File: src/rtl/spectrogram_writer_pkg.sv
`timescale 1ns/1ps
`default_nettype none
// ============================================================================
//  Module   : spectrogram_writer_pkg
//  Purpose  : Shared geometry and memory-layout rule of the spectrogram row
//             buffer. The writer and the display-side reader both import this
//             package so the address mapping can only change in one place.
//  Contents : buffer geometry constants, writer state type, helpers that split
//             a linear entry index into a one-hot bank and a bank address.
//  Revision : 1.0 - initial release
// ============================================================================
package spectrogram_writer_pkg;

    localparam int FFT_SIZE       = 256;
    localparam int BINS_PER_FFT   = FFT_SIZE / 2;
    localparam int MAG_WIDTH      = 16;
    localparam int DATA_WIDTH     = 4;
    localparam int NO_FFTS        = 50;
    localparam int NO_BANKS       = 2;
    localparam int RAM_ADDR_WIDTH = 12;
    localparam int IDX_WIDTH      = $clog2(NO_FFTS);
    // Linear index L = slot*BINS_PER_FFT + bin spans the whole buffer.
    localparam int LIN_WIDTH      = $clog2(NO_FFTS * BINS_PER_FFT);
    // Bin counter must be able to hold FFT_SIZE itself (saturation value).
    localparam int BIN_CNT_WIDTH  = $clog2(FFT_SIZE + 1);

    typedef enum logic [0:0] {
        ST_ACCEPT    = 1'b0,
        ST_WAIT_TICK = 1'b1
    } wr_state_t;

    // Bank = L / 2^RAM_ADDR_WIDTH, returned one-hot.
    function automatic logic [NO_BANKS-1:0] lin_to_bank(input logic [LIN_WIDTH-1:0] lin);
        return NO_BANKS'(1) << lin[LIN_WIDTH-1:RAM_ADDR_WIDTH];
    endfunction

    // Address = L mod 2^RAM_ADDR_WIDTH.
    function automatic logic [RAM_ADDR_WIDTH-1:0] lin_to_addr(input logic [LIN_WIDTH-1:0] lin);
        return lin[RAM_ADDR_WIDTH-1:0];
    endfunction

endpackage

`default_nettype wire

File: src/rtl/spectrogram_writer_mag_log2_quant.sv
`timescale 1ns/1ps
`default_nettype none
// ============================================================================
//  Module   : mag_log2_quant
//  Purpose  : Combinational log2 compressor. Returns the position of the most
//             significant set bit of the magnitude (floor log2), 0 for a zero
//             input, saturated to the largest code the output can hold.
//  Ports    : i_mag  - unsigned magnitude
//             o_code - compressed pixel code
//  Revision : 1.0 - initial release
// ============================================================================
module mag_log2_quant #(
    parameter int MAG_WIDTH  = 16,
    parameter int DATA_WIDTH = 4
) (
    input  logic [MAG_WIDTH-1:0]  i_mag,
    output logic [DATA_WIDTH-1:0] o_code
);

    localparam int POS_WIDTH  = (MAG_WIDTH > 1) ? $clog2(MAG_WIDTH) : 1;
    localparam int C_MAX_CODE = (2 ** DATA_WIDTH) - 1;

    logic [POS_WIDTH-1:0] w_pos;

    // Leading-one search: later (higher) set bits overwrite earlier ones.
    always_comb begin
        w_pos = '0;
        for (int i = 0; i < MAG_WIDTH; i++) begin
            if (i_mag[i]) begin
                w_pos = POS_WIDTH'(i);
            end
        end
    end

    assign o_code = (int'(w_pos) > C_MAX_CODE) ? DATA_WIDTH'(C_MAX_CODE)
                                               : DATA_WIDTH'(w_pos);

endmodule

`default_nettype wire

File: src/rtl/spectrogram_writer.sv
`timescale 1ns/1ps
`default_nettype none
// ============================================================================
//  Module   : spectrogram_writer
//  Purpose  : Write side of the two-bank circular spectrogram row buffer.
//             Accepts one FFT magnitude frame on a valid/ready stream, stores
//             the log2 code of the lower half-spectrum into the current row,
//             and commits the row (advancing OLDEST_FFT_IDX) only at a display
//             frame boundary so a displayed row never changes mid-frame.
//  Ports    : clk, reset_n (async assert, active low)
//             in_valid/in_ready/in_data/in_last - magnitude stream
//             frame_tick      - vertical-blanking pulse
//             wr_bank/wr_addr/wr_data - RAM write port (wr_bank one-hot)
//             OLDEST_FFT_IDX  - slot currently being overwritten
//             short_frame     - pulse when a frame ends before BINS_PER_FFT
//  Revision : 1.0 - initial release
// ============================================================================
module spectrogram_writer
    import spectrogram_writer_pkg::*;
#(
    parameter int USE_FRAME_SYNC = 1
) (
    input  logic                      clk,
    input  logic                      reset_n,
    input  logic                      in_valid,
    output logic                      in_ready,
    input  logic [MAG_WIDTH-1:0]      in_data,
    input  logic                      in_last,
    input  logic                      frame_tick,
    output logic [NO_BANKS-1:0]       wr_bank,
    output logic [RAM_ADDR_WIDTH-1:0] wr_addr,
    output logic [DATA_WIDTH-1:0]     wr_data,
    output logic [IDX_WIDTH-1:0]      OLDEST_FFT_IDX,
    output logic                      short_frame
);

    localparam logic [BIN_CNT_WIDTH-1:0] C_BINS_PER_FFT = BIN_CNT_WIDTH'(BINS_PER_FFT);
    localparam logic [BIN_CNT_WIDTH-1:0] C_FFT_SIZE     = BIN_CNT_WIDTH'(FFT_SIZE);
    localparam logic [IDX_WIDTH-1:0]     C_LAST_SLOT    = IDX_WIDTH'(NO_FFTS - 1);
    localparam logic [LIN_WIDTH-1:0]     C_ROW_STEP     = LIN_WIDTH'(BINS_PER_FFT);

    wr_state_t                  r_state;
    wr_state_t                  w_state_nxt;
    logic                       w_ready;
    logic                       w_commit;

    logic [BIN_CNT_WIDTH-1:0]   r_bin_cnt;
    logic [IDX_WIDTH-1:0]       r_wr_slot;
    logic [LIN_WIDTH-1:0]       r_row_base;
    logic [IDX_WIDTH-1:0]       r_oldest;
    logic [NO_BANKS-1:0]        r_wr_bank;
    logic [RAM_ADDR_WIDTH-1:0]  r_wr_addr;
    logic [DATA_WIDTH-1:0]      r_wr_data;
    logic                       r_short_frame;

    logic                       w_xfer;
    logic                       w_store;
    logic                       w_short;
    logic [BIN_CNT_WIDTH-1:0]   w_bin_nxt;
    logic [LIN_WIDTH-1:0]       w_lin;
    logic [IDX_WIDTH-1:0]       w_slot_nxt;
    logic [LIN_WIDTH-1:0]       w_row_nxt;
    logic [DATA_WIDTH-1:0]      w_code;

    // ------------------------------------------------------------------
    // Frame state machine
    // ------------------------------------------------------------------
    always_ff @(posedge clk or negedge reset_n) begin
        if (!reset_n) begin
            r_state <= ST_ACCEPT;
        end else begin
            r_state <= w_state_nxt;
        end
    end

    // in_ready depends on the state register only, never on in_valid.
    // A frame_tick seen while still in ACCEPT is deliberately ignored.
    always_comb begin
        w_state_nxt = r_state;
        w_ready     = 1'b0;
        w_commit    = 1'b0;
        case (r_state)
            ST_ACCEPT: begin
                w_ready = 1'b1;
                if (in_valid && in_last) begin
                    w_state_nxt = ST_WAIT_TICK;
                end
            end
            ST_WAIT_TICK: begin
                if ((USE_FRAME_SYNC == 0) || frame_tick) begin
                    w_commit    = 1'b1;
                    w_state_nxt = ST_ACCEPT;
                end
            end
            default: begin
                w_state_nxt = ST_ACCEPT;
            end
        endcase
    end

    assign in_ready = w_ready;

    // ------------------------------------------------------------------
    // Datapath
    // ------------------------------------------------------------------
    assign w_xfer     = in_valid & w_ready;
    assign w_store    = w_xfer && (r_bin_cnt < C_BINS_PER_FFT);
    assign w_bin_nxt  = r_bin_cnt + 1'b1;
    assign w_short    = w_xfer && in_last && (w_bin_nxt < C_BINS_PER_FFT);
    // Row base is a running register, so the linear index needs only an add.
    assign w_lin      = r_row_base + LIN_WIDTH'(r_bin_cnt);
    assign w_slot_nxt = (r_wr_slot == C_LAST_SLOT) ? '0 : r_wr_slot + 1'b1;
    assign w_row_nxt  = (r_wr_slot == C_LAST_SLOT) ? '0 : r_row_base + C_ROW_STEP;

    mag_log2_quant #(
        .MAG_WIDTH  (MAG_WIDTH),
        .DATA_WIDTH (DATA_WIDTH)
    ) u_quant (
        .i_mag  (in_data),
        .o_code (w_code)
    );

    always_ff @(posedge clk or negedge reset_n) begin
        if (!reset_n) begin
            r_bin_cnt     <= '0;
            r_wr_slot     <= '0;
            r_row_base    <= '0;
            r_oldest      <= '0;
            r_wr_bank     <= '0;
            r_wr_addr     <= '0;
            r_wr_data     <= '0;
            r_short_frame <= 1'b0;
        end else begin
            // Write port registers the transfer: one cycle of latency.
            r_wr_bank     <= w_store ? lin_to_bank(w_lin) : '0;
            if (w_store) begin
                r_wr_addr <= lin_to_addr(w_lin);
                r_wr_data <= w_code;
            end
            r_short_frame <= w_short;

            // Commit and transfer are exclusive: in_ready is low in WAIT_TICK.
            if (w_commit) begin
                r_bin_cnt  <= '0;
                r_wr_slot  <= w_slot_nxt;
                r_row_base <= w_row_nxt;
                r_oldest   <= w_slot_nxt;
            end else if (w_xfer && (r_bin_cnt != C_FFT_SIZE)) begin
                r_bin_cnt  <= w_bin_nxt;
            end
        end
    end

    assign wr_bank        = r_wr_bank;
    assign wr_addr        = r_wr_addr;
    assign wr_data        = r_wr_data;
    assign OLDEST_FFT_IDX = r_oldest;
    assign short_frame    = r_short_frame;

endmodule

`default_nettype wire

File: config.mk
export PLATFORM = asap7
export DESIGN_NAME = spectrogram_writer
export DESIGN_NICKNAME = d
export VERILOG_FILES = /design/src/rtl/spectrogram_writer_pkg.sv /design/src/rtl/spectrogram_writer_mag_log2_quant.sv /design/src/rtl/spectrogram_writer.sv
export SDC_FILE = /design/constraint.sdc
export NUM_CORES = 1
export LEC_CHECK = 0
export ABC_AREA = 1
export BUFFER_PORTS_ARGS = -buffer_cell BUFx2_ASAP7_75t_R
export CORE_UTILIZATION = 25
export CORNER = BC
export DETAILED_ROUTE_END_ITERATION = 12
export PLACE_DENSITY = 0.48
export SLEW_MARGIN = 20
export SYNTH_ARGS = -nofsm -noshare
export SYNTH_HDL_FRONTEND = slang
export SYNTH_SLANG_ARGS = --single-unit
export TNS_END_PERCENT = 50
File: constraint.sdc
# times in ps, capacitances in fF
create_clock -name clk -period 200 [get_ports clk]
set_clock_uncertainty 5 [all_clocks]
set_input_delay 20 -clock clk [delete_from_list [all_inputs] [get_ports clk]]
set_output_delay 20 -clock clk [all_outputs]
set_load 0.5 [all_outputs]
==> impl_metrics.toml, run 1 <==
[clock_network]
insertion_delay_ps = 42
numCtsBuffers = 5
cts.repair.resized = 0
h-tree-depth = 2
clockBufferDepth = 2
clkSinkCount = 41
cts_tree = "built"
root_buffer = "BUFx4"
path_clk_slew_ps = 19

[pwr]
power_switching_w = 0.000398
ir_drop_mv = 5.29
p_sw_frac = 0.357
power_frac_seq = 0.432
power-per-cell-area_nw_per_um2 = 26200
intPower_w = 0.000717
p_leak_nw = 20.8
comb_power_share = 0.406
pwr-share-clk = 0.162

[die]
num_rows = 42
die_area_um2 = 183
start_util = 0.255
fp.dieH_um = 13.5
die_w_um = 13.5
io_pins = 47
core_um2 = 130

[global_route]
overflow = 0
grt_use_total = 0.0411
grt_max_degree = 42
grt_pass1_vias = 2136
grt_pass1_wl_um = 974

[synthesis]
synthFlopType = "DFFASRHQNx1"
yosysTopAreaCell = "DFFASRHQNx1"
synth_cells = 247
synth_top_cell_area_share = 0.467
synthArstFlopShare = 1.00
netlist-cell-type-count = 32
postSynthAreaPerCell_um2 = 0.135
ys_ff_latch = 41
syn-cell-area_um2 = 33.3
ys_warn_count = 1
ys_seq_area_frac = 0.467
synth_area_leaders = "DFFASRHQNx1 47%, INVx1 7.5%, AO21x1 6.3%, NOR2x1 5.3%, AND3x1 4.7%"

[routing]
vias = 2185
wl_um = 580
drtPass1Iterations = 3
drc_errors = 0
ant_nets = 0
post_drt_wl_per_cell_um = 1.33
viasPerCell = 5.00
drt_iter0_drc = 26

[critical_path]
cp_slowest_cell = "DFFASRHQNx1"
critPathKind = "flip-flop to flip-flop"
crit_fanout = 24
path_cells = "AND2x2, AND3x1, BUFx6f, NOR2x1, AOI21x1, BUFx2"
r2r-start = "r_state"
cp.required_ps = 225
crit_path_end_kind = "flip-flop"
worstSetupStartpoint = "r_state"
crit_path_max_incr_delay_ps = 57
critPathLaunchType = "flip-flop"
worst_ep_arrival_time_ps = 211
crit_family = "simple AND/OR/NAND/NOR gates"
path_buf_inv = 2

[sta]
worst_slew_pin_slew_ps = 133
setup_viol = 0
period_share = 0.933
hold_viol = 0
setup_tns_ps = 0
period_minus_slack_ps = 187
drv_slew = 0
grt_setup_unrepaired = "false"
holdWs_ps = 4.33
relSlewSlack = 0.586
clock.fmax_ghz = 5.36

[finish]
final_common_cell = "BUFx2"
final_cell_mix = "58 x BUFx2, 57 x INVx1, 41 x DFFASRHQNx1, 41 x TIEHIx1, 24 x AO21x1"
layout-drive-gt1-share = 0.303
ff_latch_area_um2 = 15.5
area_growth_pct = 27.7
fillers = 642
fin_nets = 373
multi_input_area_um2 = 14.3
antennaDiodeCount = 0

[placed_design]
portBuffers = 45
dp_hpwl_um = 445
place_congestion = 0.516

[job]
max_cap_viol_count = 0

[run_status]
status = "finished, final reports clean"

[hold_path]
hp-start = "in_data[15]"
hp-class = "input port to flip-flop"
synth_stat cells (2+ instances only):
library cell and count:
INVx1 57, DFFASRHQNx1 41, AO21x1 24, NOR2x1 20, AND3x1 18, NAND2x1 14, OAI21x1 10, AND2x2 9
AOI21x1 8, XOR2x2 6, INVx2 4, AOI22x1 3, NOR2x2 3, OA21x2 3, OR2x2 3, AND2x4 2
AND3x4 2, AND4x1 2, BUFx2 2, BUFx3 2, BUFx6f 2, OR3x1 2
power by group through the flow:
stage               Sequential [W]  Clock (W)  Combinational, W
floorplan                 0.000485          0          0.000326
global placement          0.000489          0          0.000450
detailed placement        0.000490          0          0.000451
CTS                       0.000482   0.000187          0.000459
global route              0.000488   0.000196          0.000481
finish                    0.000481   0.000181          0.000452
per-stage QoR:
| stage | cells | util | cell area (um^2) | worst slack, ps | total power (W) |
|---|---|---|---|---|---|
| 6_report | 437 | 0.326 | 42.5 | 13.4 | 0.00111 |
| 5_1_grt | 437 | 0.326 | 42.5 | 8.88 | 0.00116 |
| 4_1_cts | 437 | 0.326 | 42.5 | 14.6 | 0.00113 |
| 3_5_place_dp | 417 | 0.313 | 40.9 | 19.1 | 0.000941 |
| 3_3_place_gp | 417 | 0.313 | 40.9 | 19.4 | 0.000939 |
| 2_1_floorplan | 287 | - | 35.0 | 18.5 | 0.000811 |
path summary, 6_finish.rpt:
check | slack [ps] | depth (start not counted) | to
worst max-delay path | 13 | 6 | wr_data[0]
worst min-delay path | 4 | 4 | wr_data[1]
worst max register to register | 13 | 6 | wr_data[0]
worst min register to register | 33 | 1 | wr_addr[10]
max in group asynchronous | 157 | 2 | wr_addr[11]
min in group asynchronous | 7 | 2 | wr_addr[2]
final cells by class:
cell class              count  share of cell area
tie cells                  41              0.0422
clock buffers               6              0.0137
clock inverters             2             0.00412
well taps                  84              0.0576
flip-flops and latches     41               0.366
inverters                  61              0.0642
multi-input cells         138               0.338
repair buffers             64               0.115
kinds of logic after synthesis:
kind of cell / Yosys count / synth area share
and+or+nand+nor: 80 / 0.233
buffers and inverters: 67 / 0.100
AOI/OAI and AO/OA: 50 / 0.160
DFF: 41 / 0.467
xor gates and xnor gates: 7 / 0.0342
adders and majority gates: 1 / 0.00394
other: 1 / 0.00131
worst register-to-register path, stage by stage, from the launching register on:
cell and delay, ps:
DFFASRHQNx1 57, AND2x2 23, AND3x1 24, BUFx6f 22
NOR2x1 19, AOI21x1 10, BUFx2 14
per-layer routing:
metal | up-vias | global-route usage | routed length (um)
M6 | 0 | 0 | 0
M1 | 930 | - | -
M3 | 65 | 0.0745 | 248
M5 | 0 | 0.00970 | 12
M4 | 15 | 0.0130 | 42
M2 | 1175 | 0.105 | 277
M7 | - | 0 | 0
registers in the layout (all words and copies together), names as in the netlist:
signal,cells
OLDEST_FFT_IDX,6
r_bin_cnt,9
r_row_base,6
r_state,1
short_frame,1
wr_addr,12
wr_bank,2
wr_data,4
timing repair:
item                                   in CTS  in global routing
setup buffers                               0                  0
hold buffers                               12                  0
endpoints found under the hold margin      14                  0
No activity file was read; power rests on OpenSTA's default activity.
==> run 2: changes to the inputs <==
--- a/config.mk
+++ b/config.mk
@@ -7,6 +7,8 @@
 export LEC_CHECK = 0
 export ABC_AREA = 1
 export BUFFER_PORTS_ARGS = -buffer_cell BUFx2_ASAP7_75t_R
+export CAP_MARGIN = 20
+export CORE_MARGIN = 0.5
 export CORE_UTILIZATION = 25
 export CORNER = BC
 export DETAILED_ROUTE_END_ITERATION = 12
==> impl_metrics.toml, run 2 (synthesized netlist as in run 1, its figures left out) <==
[routing]
drt_iter0_drc = 39
drtPass1Iterations = 3
ant_nets = 0
m2_length_um = 266
route.m3.wl_um = 247
wl_um = 569
post_drt_wl_per_cell_um = 1.31
vias = 2244
drc_errors = 0
routed-wl-m4_um = 39
viasPerCell = 5.15

[clock_network]
numCtsBuffers = 5
cts_tree = "built"
clkSinkCount = 41
cts.repair.resized = 0
postCtsSetupRepairBufs = 0
clockBufferDepth = 2
h-tree-depth = 2
path_clk_slew_ps = 18
insertion_delay_ps = 42
root_buffer = "BUFx4"

[sta]
setup_viol = 0
period_share = 0.931
worst_slew_pin_slew_ps = 143
setup_tns_ps = 0
clock.fmax_ghz = 5.37
period_minus_slack_ps = 186
hold_viol = 0
relSlewSlack = 0.553
grt_setup_unrepaired = "false"
drv_slew = 0

[die]
io_pins = 47
die_area_um2 = 157
core_um2 = 130
die_w_um = 12.5
fp.dieH_um = 12.5
num_rows = 42
start_util = 0.256

[finish]
ff_latch_area_um2 = 15.5
final_cell_mix = "57 x INVx1, 57 x BUFx2, 41 x DFFASRHQNx1, 41 x TIEHIx1, 24 x AO21x1"
layout-drive-gt1-share = 0.301
multi_input_area_um2 = 14.3
area_growth_pct = 27.9
fin_nets = 373
antennaDiodeCount = 0
largest_reg_flops = 12
fillers = 664

[pwr]
p_leak_nw = 20.9
power_w = 0.00113
ir_drop_mv = 6.65
power-per-cell-area_nw_per_um2 = 26600

[critical_path]
crit_fanout = 24
crit_path_max_incr_delay_ps = 57
crit_path_end_kind = "flip-flop"
ff2ff_setup_slack_ps = 14
worst_ep_arrival_time_ps = 210
reg2reg_to = "wr_data[0]"
path_cells = "AND2x2, AND3x1, BUFx6f, NOR2x1, AOI21x1, BUFx2"
critPathKind = "flip-flop to flip-flop"
crit_family = "simple AND/OR/NAND/NOR gates"
critPathLaunchType = "flip-flop"
r2r-start = "r_state"
path_buf_inv = 2
ff2ff_path_depth = 6
cp.required_ps = 224
cp_slowest_cell = "DFFASRHQNx1"

[global_route]
grt_pass1_wl_um = 975
grt_use_total = 0.0488
grt_max_degree = 42
overflow = 0
grt_util_m2 = 0.120
grt.m3_usage = 0.0896
busiest_layer = "M2"
grt_use_m4 = 0.0141
grt_pass1_vias = 2197

[run_status]
status = "finished, final reports clean"

[hold_path]
hp-class = "input port to async pin"

[placed_design]
portBuffers = 45
place_congestion = 0.514
dp_hpwl_um = 421

[job]
max_cap_viol_count = 0
-- run 2: cell types whose count changed in the layout (fill, tap and decap cells not counted), sizes merged --
cell  change
INV       -1
-- run 2: what timing repair did --
item                                    CTS  global route
endpoints found under the hold margin    18             0
endpoints found under the setup margin    0             0
hold buffers                             12             0
-- run 2: cell type report --
class / count / area share
flip-flops and latches: 41 / 0.365
repair buffers: 64 / 0.115
multi-input cells: 138 / 0.337
tie cells: 41 / 0.0421
clock inverters: 1 / 0.00171
inverters: 61 / 0.0641
clock buffers: 6 / 0.0175
well taps: 84 / 0.0576
-- run 2: worst register-to-register path, stage delays in order (launching register included) --
cell and delay (ps):
DFFASRHQNx1 57, AND2x2 24, AND3x1 25, BUFx6f 23
NOR2x1 16, AOI21x1 10, BUFx2 14
-- run 2: how the worst max path moves through the flow --
stage | from | to | slack (ps) | cells after the start
after floorplan | r_bin_cnt[0] | short_frame | 19 | 7
after global placement | r_row_base[7] | wr_bank[0] | 19 | 7
after detailed placement | r_row_base[7] | wr_bank[0] | 19 | 7
after CTS | r_state | wr_data[0] | 16 | 6
after global routing | r_state | wr_data[0] | 11 | 6
final | r_state | wr_data[0] | 14 | 6
-- run 2: stage by stage --
step                      setup slack (ps)  hold slack, ps  instances  instance area (um^2)   util
after floorplan                       18.5           -1.90        287                  35.0      -
after global placement                19.5            32.9        417                  40.9  0.315
after detailed placement              19.1            33.8        417                  40.9  0.315
after CTS                             15.8            2.85        436                  42.6  0.328
after global routing                  11.0            4.28        436                  42.6  0.328
final                                 13.8            3.84        436                  42.6  0.328
-- run 2: where the power goes --
group / switching, W / leakage, nW / internal [W]
registers: 0.0000743 / 4.63 / 0.000406
logic: 0.000213 / 15.6 / 0.000238
clock network: 0.000103 / 0.658 / 0.0000964
-- run 2: per-layer routing --
layer | vias up | part of all wire
M2 | 1210 | 0.47
M5 | 0 | 0.028
M7 | - | 0
M3 | 88 | 0.43
M4 | 17 | 0.069
M1 | 929 | -
M6 | 0 | 0
==> run 3: changes to the inputs <==
--- a/config.mk
+++ b/config.mk
@@ -12,7 +12,9 @@
 export CORE_UTILIZATION = 25
 export CORNER = BC
 export DETAILED_ROUTE_END_ITERATION = 12
+export HOLD_SLACK_MARGIN = 10.0
 export PLACE_DENSITY = 0.48
+export RECOVER_POWER = 50
 export SLEW_MARGIN = 20
 export SYNTH_ARGS = -nofsm -noshare
 export SYNTH_HDL_FRONTEND = slang
==> impl_metrics.toml, run 3 (synthesized netlist as in run 1, its figures left out) <==
[finish]
multi_input_area_um2 = 14.3
layout.cells.non_filler = 446
layout-drive-gt1-share = 0.320
largest_reg_flops = 12
ff_latch_area_um2 = 15.5
area_growth_pct = 30.1
fin_area_um2 = 43.3
final_common_cell = "BUFx2"
final_cell_mix = "67 x BUFx2, 57 x INVx1, 41 x DFFASRHQNx1, 41 x TIEHIx1, 24 x AO21x1"
fillers = 668
antennaDiodeCount = 0
fin_nets = 383

[job]
max_cap_viol_count = 0

[die]
core_um2 = 130
io_pins = 47
die_w_um = 12.5
start_util = 0.256
num_rows = 42
die_area_um2 = 157
fp.dieH_um = 12.5

[sta]
setup_tns_ps = 0
hold_viol = 0
worst_slew_pin_slew_ps = 127
setup_viol = 0
clock.fmax_ghz = 5.31
period_minus_slack_ps = 188
period_share = 0.941
grt_setup_unrepaired = "false"
drv_slew = 0
relSlewSlack = 0.602

[clock_network]
postCtsSetupRepairBufs = 0
clockBufferDepth = 2
h-tree-depth = 2
root_buffer = "BUFx4"
insertion_delay_ps = 42
numCtsBuffers = 5
postCtsHoldBufs = 22
clkSinkCount = 41
path_clk_slew_ps = 18
cts.repair.resized = 0
cts_tree = "built"

[global_route]
grt_use_total = 0.0494
overflow = 0
grt_pass1_wl_um = 989
grt_max_degree = 36
grt_pass1_vias = 2241

[hold_path]
hp-class = "input port to async pin"

[critical_path]
worst_ep_arrival_time_ps = 222
reg2reg_to = "wr_data[1]"
r2r-start = "r_state"
ff2ff_path_depth = 6
cp.required_ps = 234
ff2ff_setup_slack_ps = 12
crit_path_max_incr_delay_ps = 57
critPathLaunchType = "flip-flop"
path_cells = "AND2x2, AND3x1, BUFx6f, AND3x1, AOI22x1, BUFx2"
crit_fanout = 24
cp_slowest_cell = "DFFASRHQNx1"
crit_path_end_kind = "flip-flop"
critPathKind = "flip-flop to flip-flop"
crit_top_cell = "AND3x1"

[placed_design]
dp.cells = 417
placed_area_um2 = 40.9
place_congestion = 0.514
dp_hpwl_um = 421
portBuffers = 45

[routing]
drt_iter0_drc = 33
viasPerCell = 5.12
post_drt_wl_per_cell_um = 1.28
ant_nets = 0
vias = 2285
drtPass1Iterations = 3
drc_errors = 0
m2_length_um = 262
routed-wl-m4_um = 39
wl_um = 571
route.m3.wl_um = 252

[pwr]
power-per-cell-area_nw_per_um2 = 26200
p_leak_nw = 21.4
ir_drop_mv = 6.66

[run_status]
status = "finished, final reports clean"
[run 3: cell types whose count changed in the layout (fill, tap and decap cells not counted)]
cell / delta
BUFx2: +10
[run 3: worst max path at each step]
stage                       start  slack (ps)     endpoint
floorplan            r_bin_cnt[0]          19  short_frame
global placement    r_row_base[7]          19   wr_bank[0]
detailed placement  r_row_base[7]          19   wr_bank[0]
CTS                       r_state          13   wr_data[1]
global route              r_state           8   wr_data[1]
finish                    r_state          12   wr_data[1]
[run 3: per-layer routing]
| layer | global-route usage | vias up | share of wire |
|---|---|---|---|
| M7 | 0 | - | 0 |
| M1 | - | 949 | - |
| M2 | 0.122 | 1233 | 0.46 |
| M3 | 0.0916 | 86 | 0.44 |
| M5 | 0.0165 | 0 | 0.030 |
| M4 | 0.0133 | 17 | 0.068 |
| M6 | 0 | 0 | 0 |
[run 3: critical path: cells and delay by family, from the launching register on]
family          cells  cell delay, ps
flops               1              57
simple gates        3              72
compound gates      1               8
buf+inv             2              39
[run 3: final cells by class]
type,count,area share
flip-flops and latches,41,0.359
multi-input cells,138,0.331
repair buffers,74,0.130
inverters,61,0.0630
well taps,84,0.0566
tie cells,41,0.0414
clock buffers,6,0.0172
clock inverters,1,0.00168
[run 3: metrics by stage]
step	power [W]	setup WS [ps]	utilization	hold slack, ps
finish	0.00114	11.7	0.333	9.44
global route	0.00119	8.20	0.333	11.2
CTS	0.00115	13.4	0.333	10.5
detailed placement	0.000938	19.1	0.315	33.8
global placement	0.000936	19.5	0.315	32.9
floorplan	0.000811	18.5	-	-1.90
[run 3: power by group]
group / total [W] / leakage [nW] / switching, W / internal (W)
Combinational: 0.000456 / 16.1 / 0.000214 / 0.000242
Clock: 0.000199 / 0.658 / 0.000103 / 0.0000964
Sequential: 0.000480 / 4.63 / 0.0000744 / 0.000406
Total: 0.00114 / 21.4 / 0.000392 / 0.000744
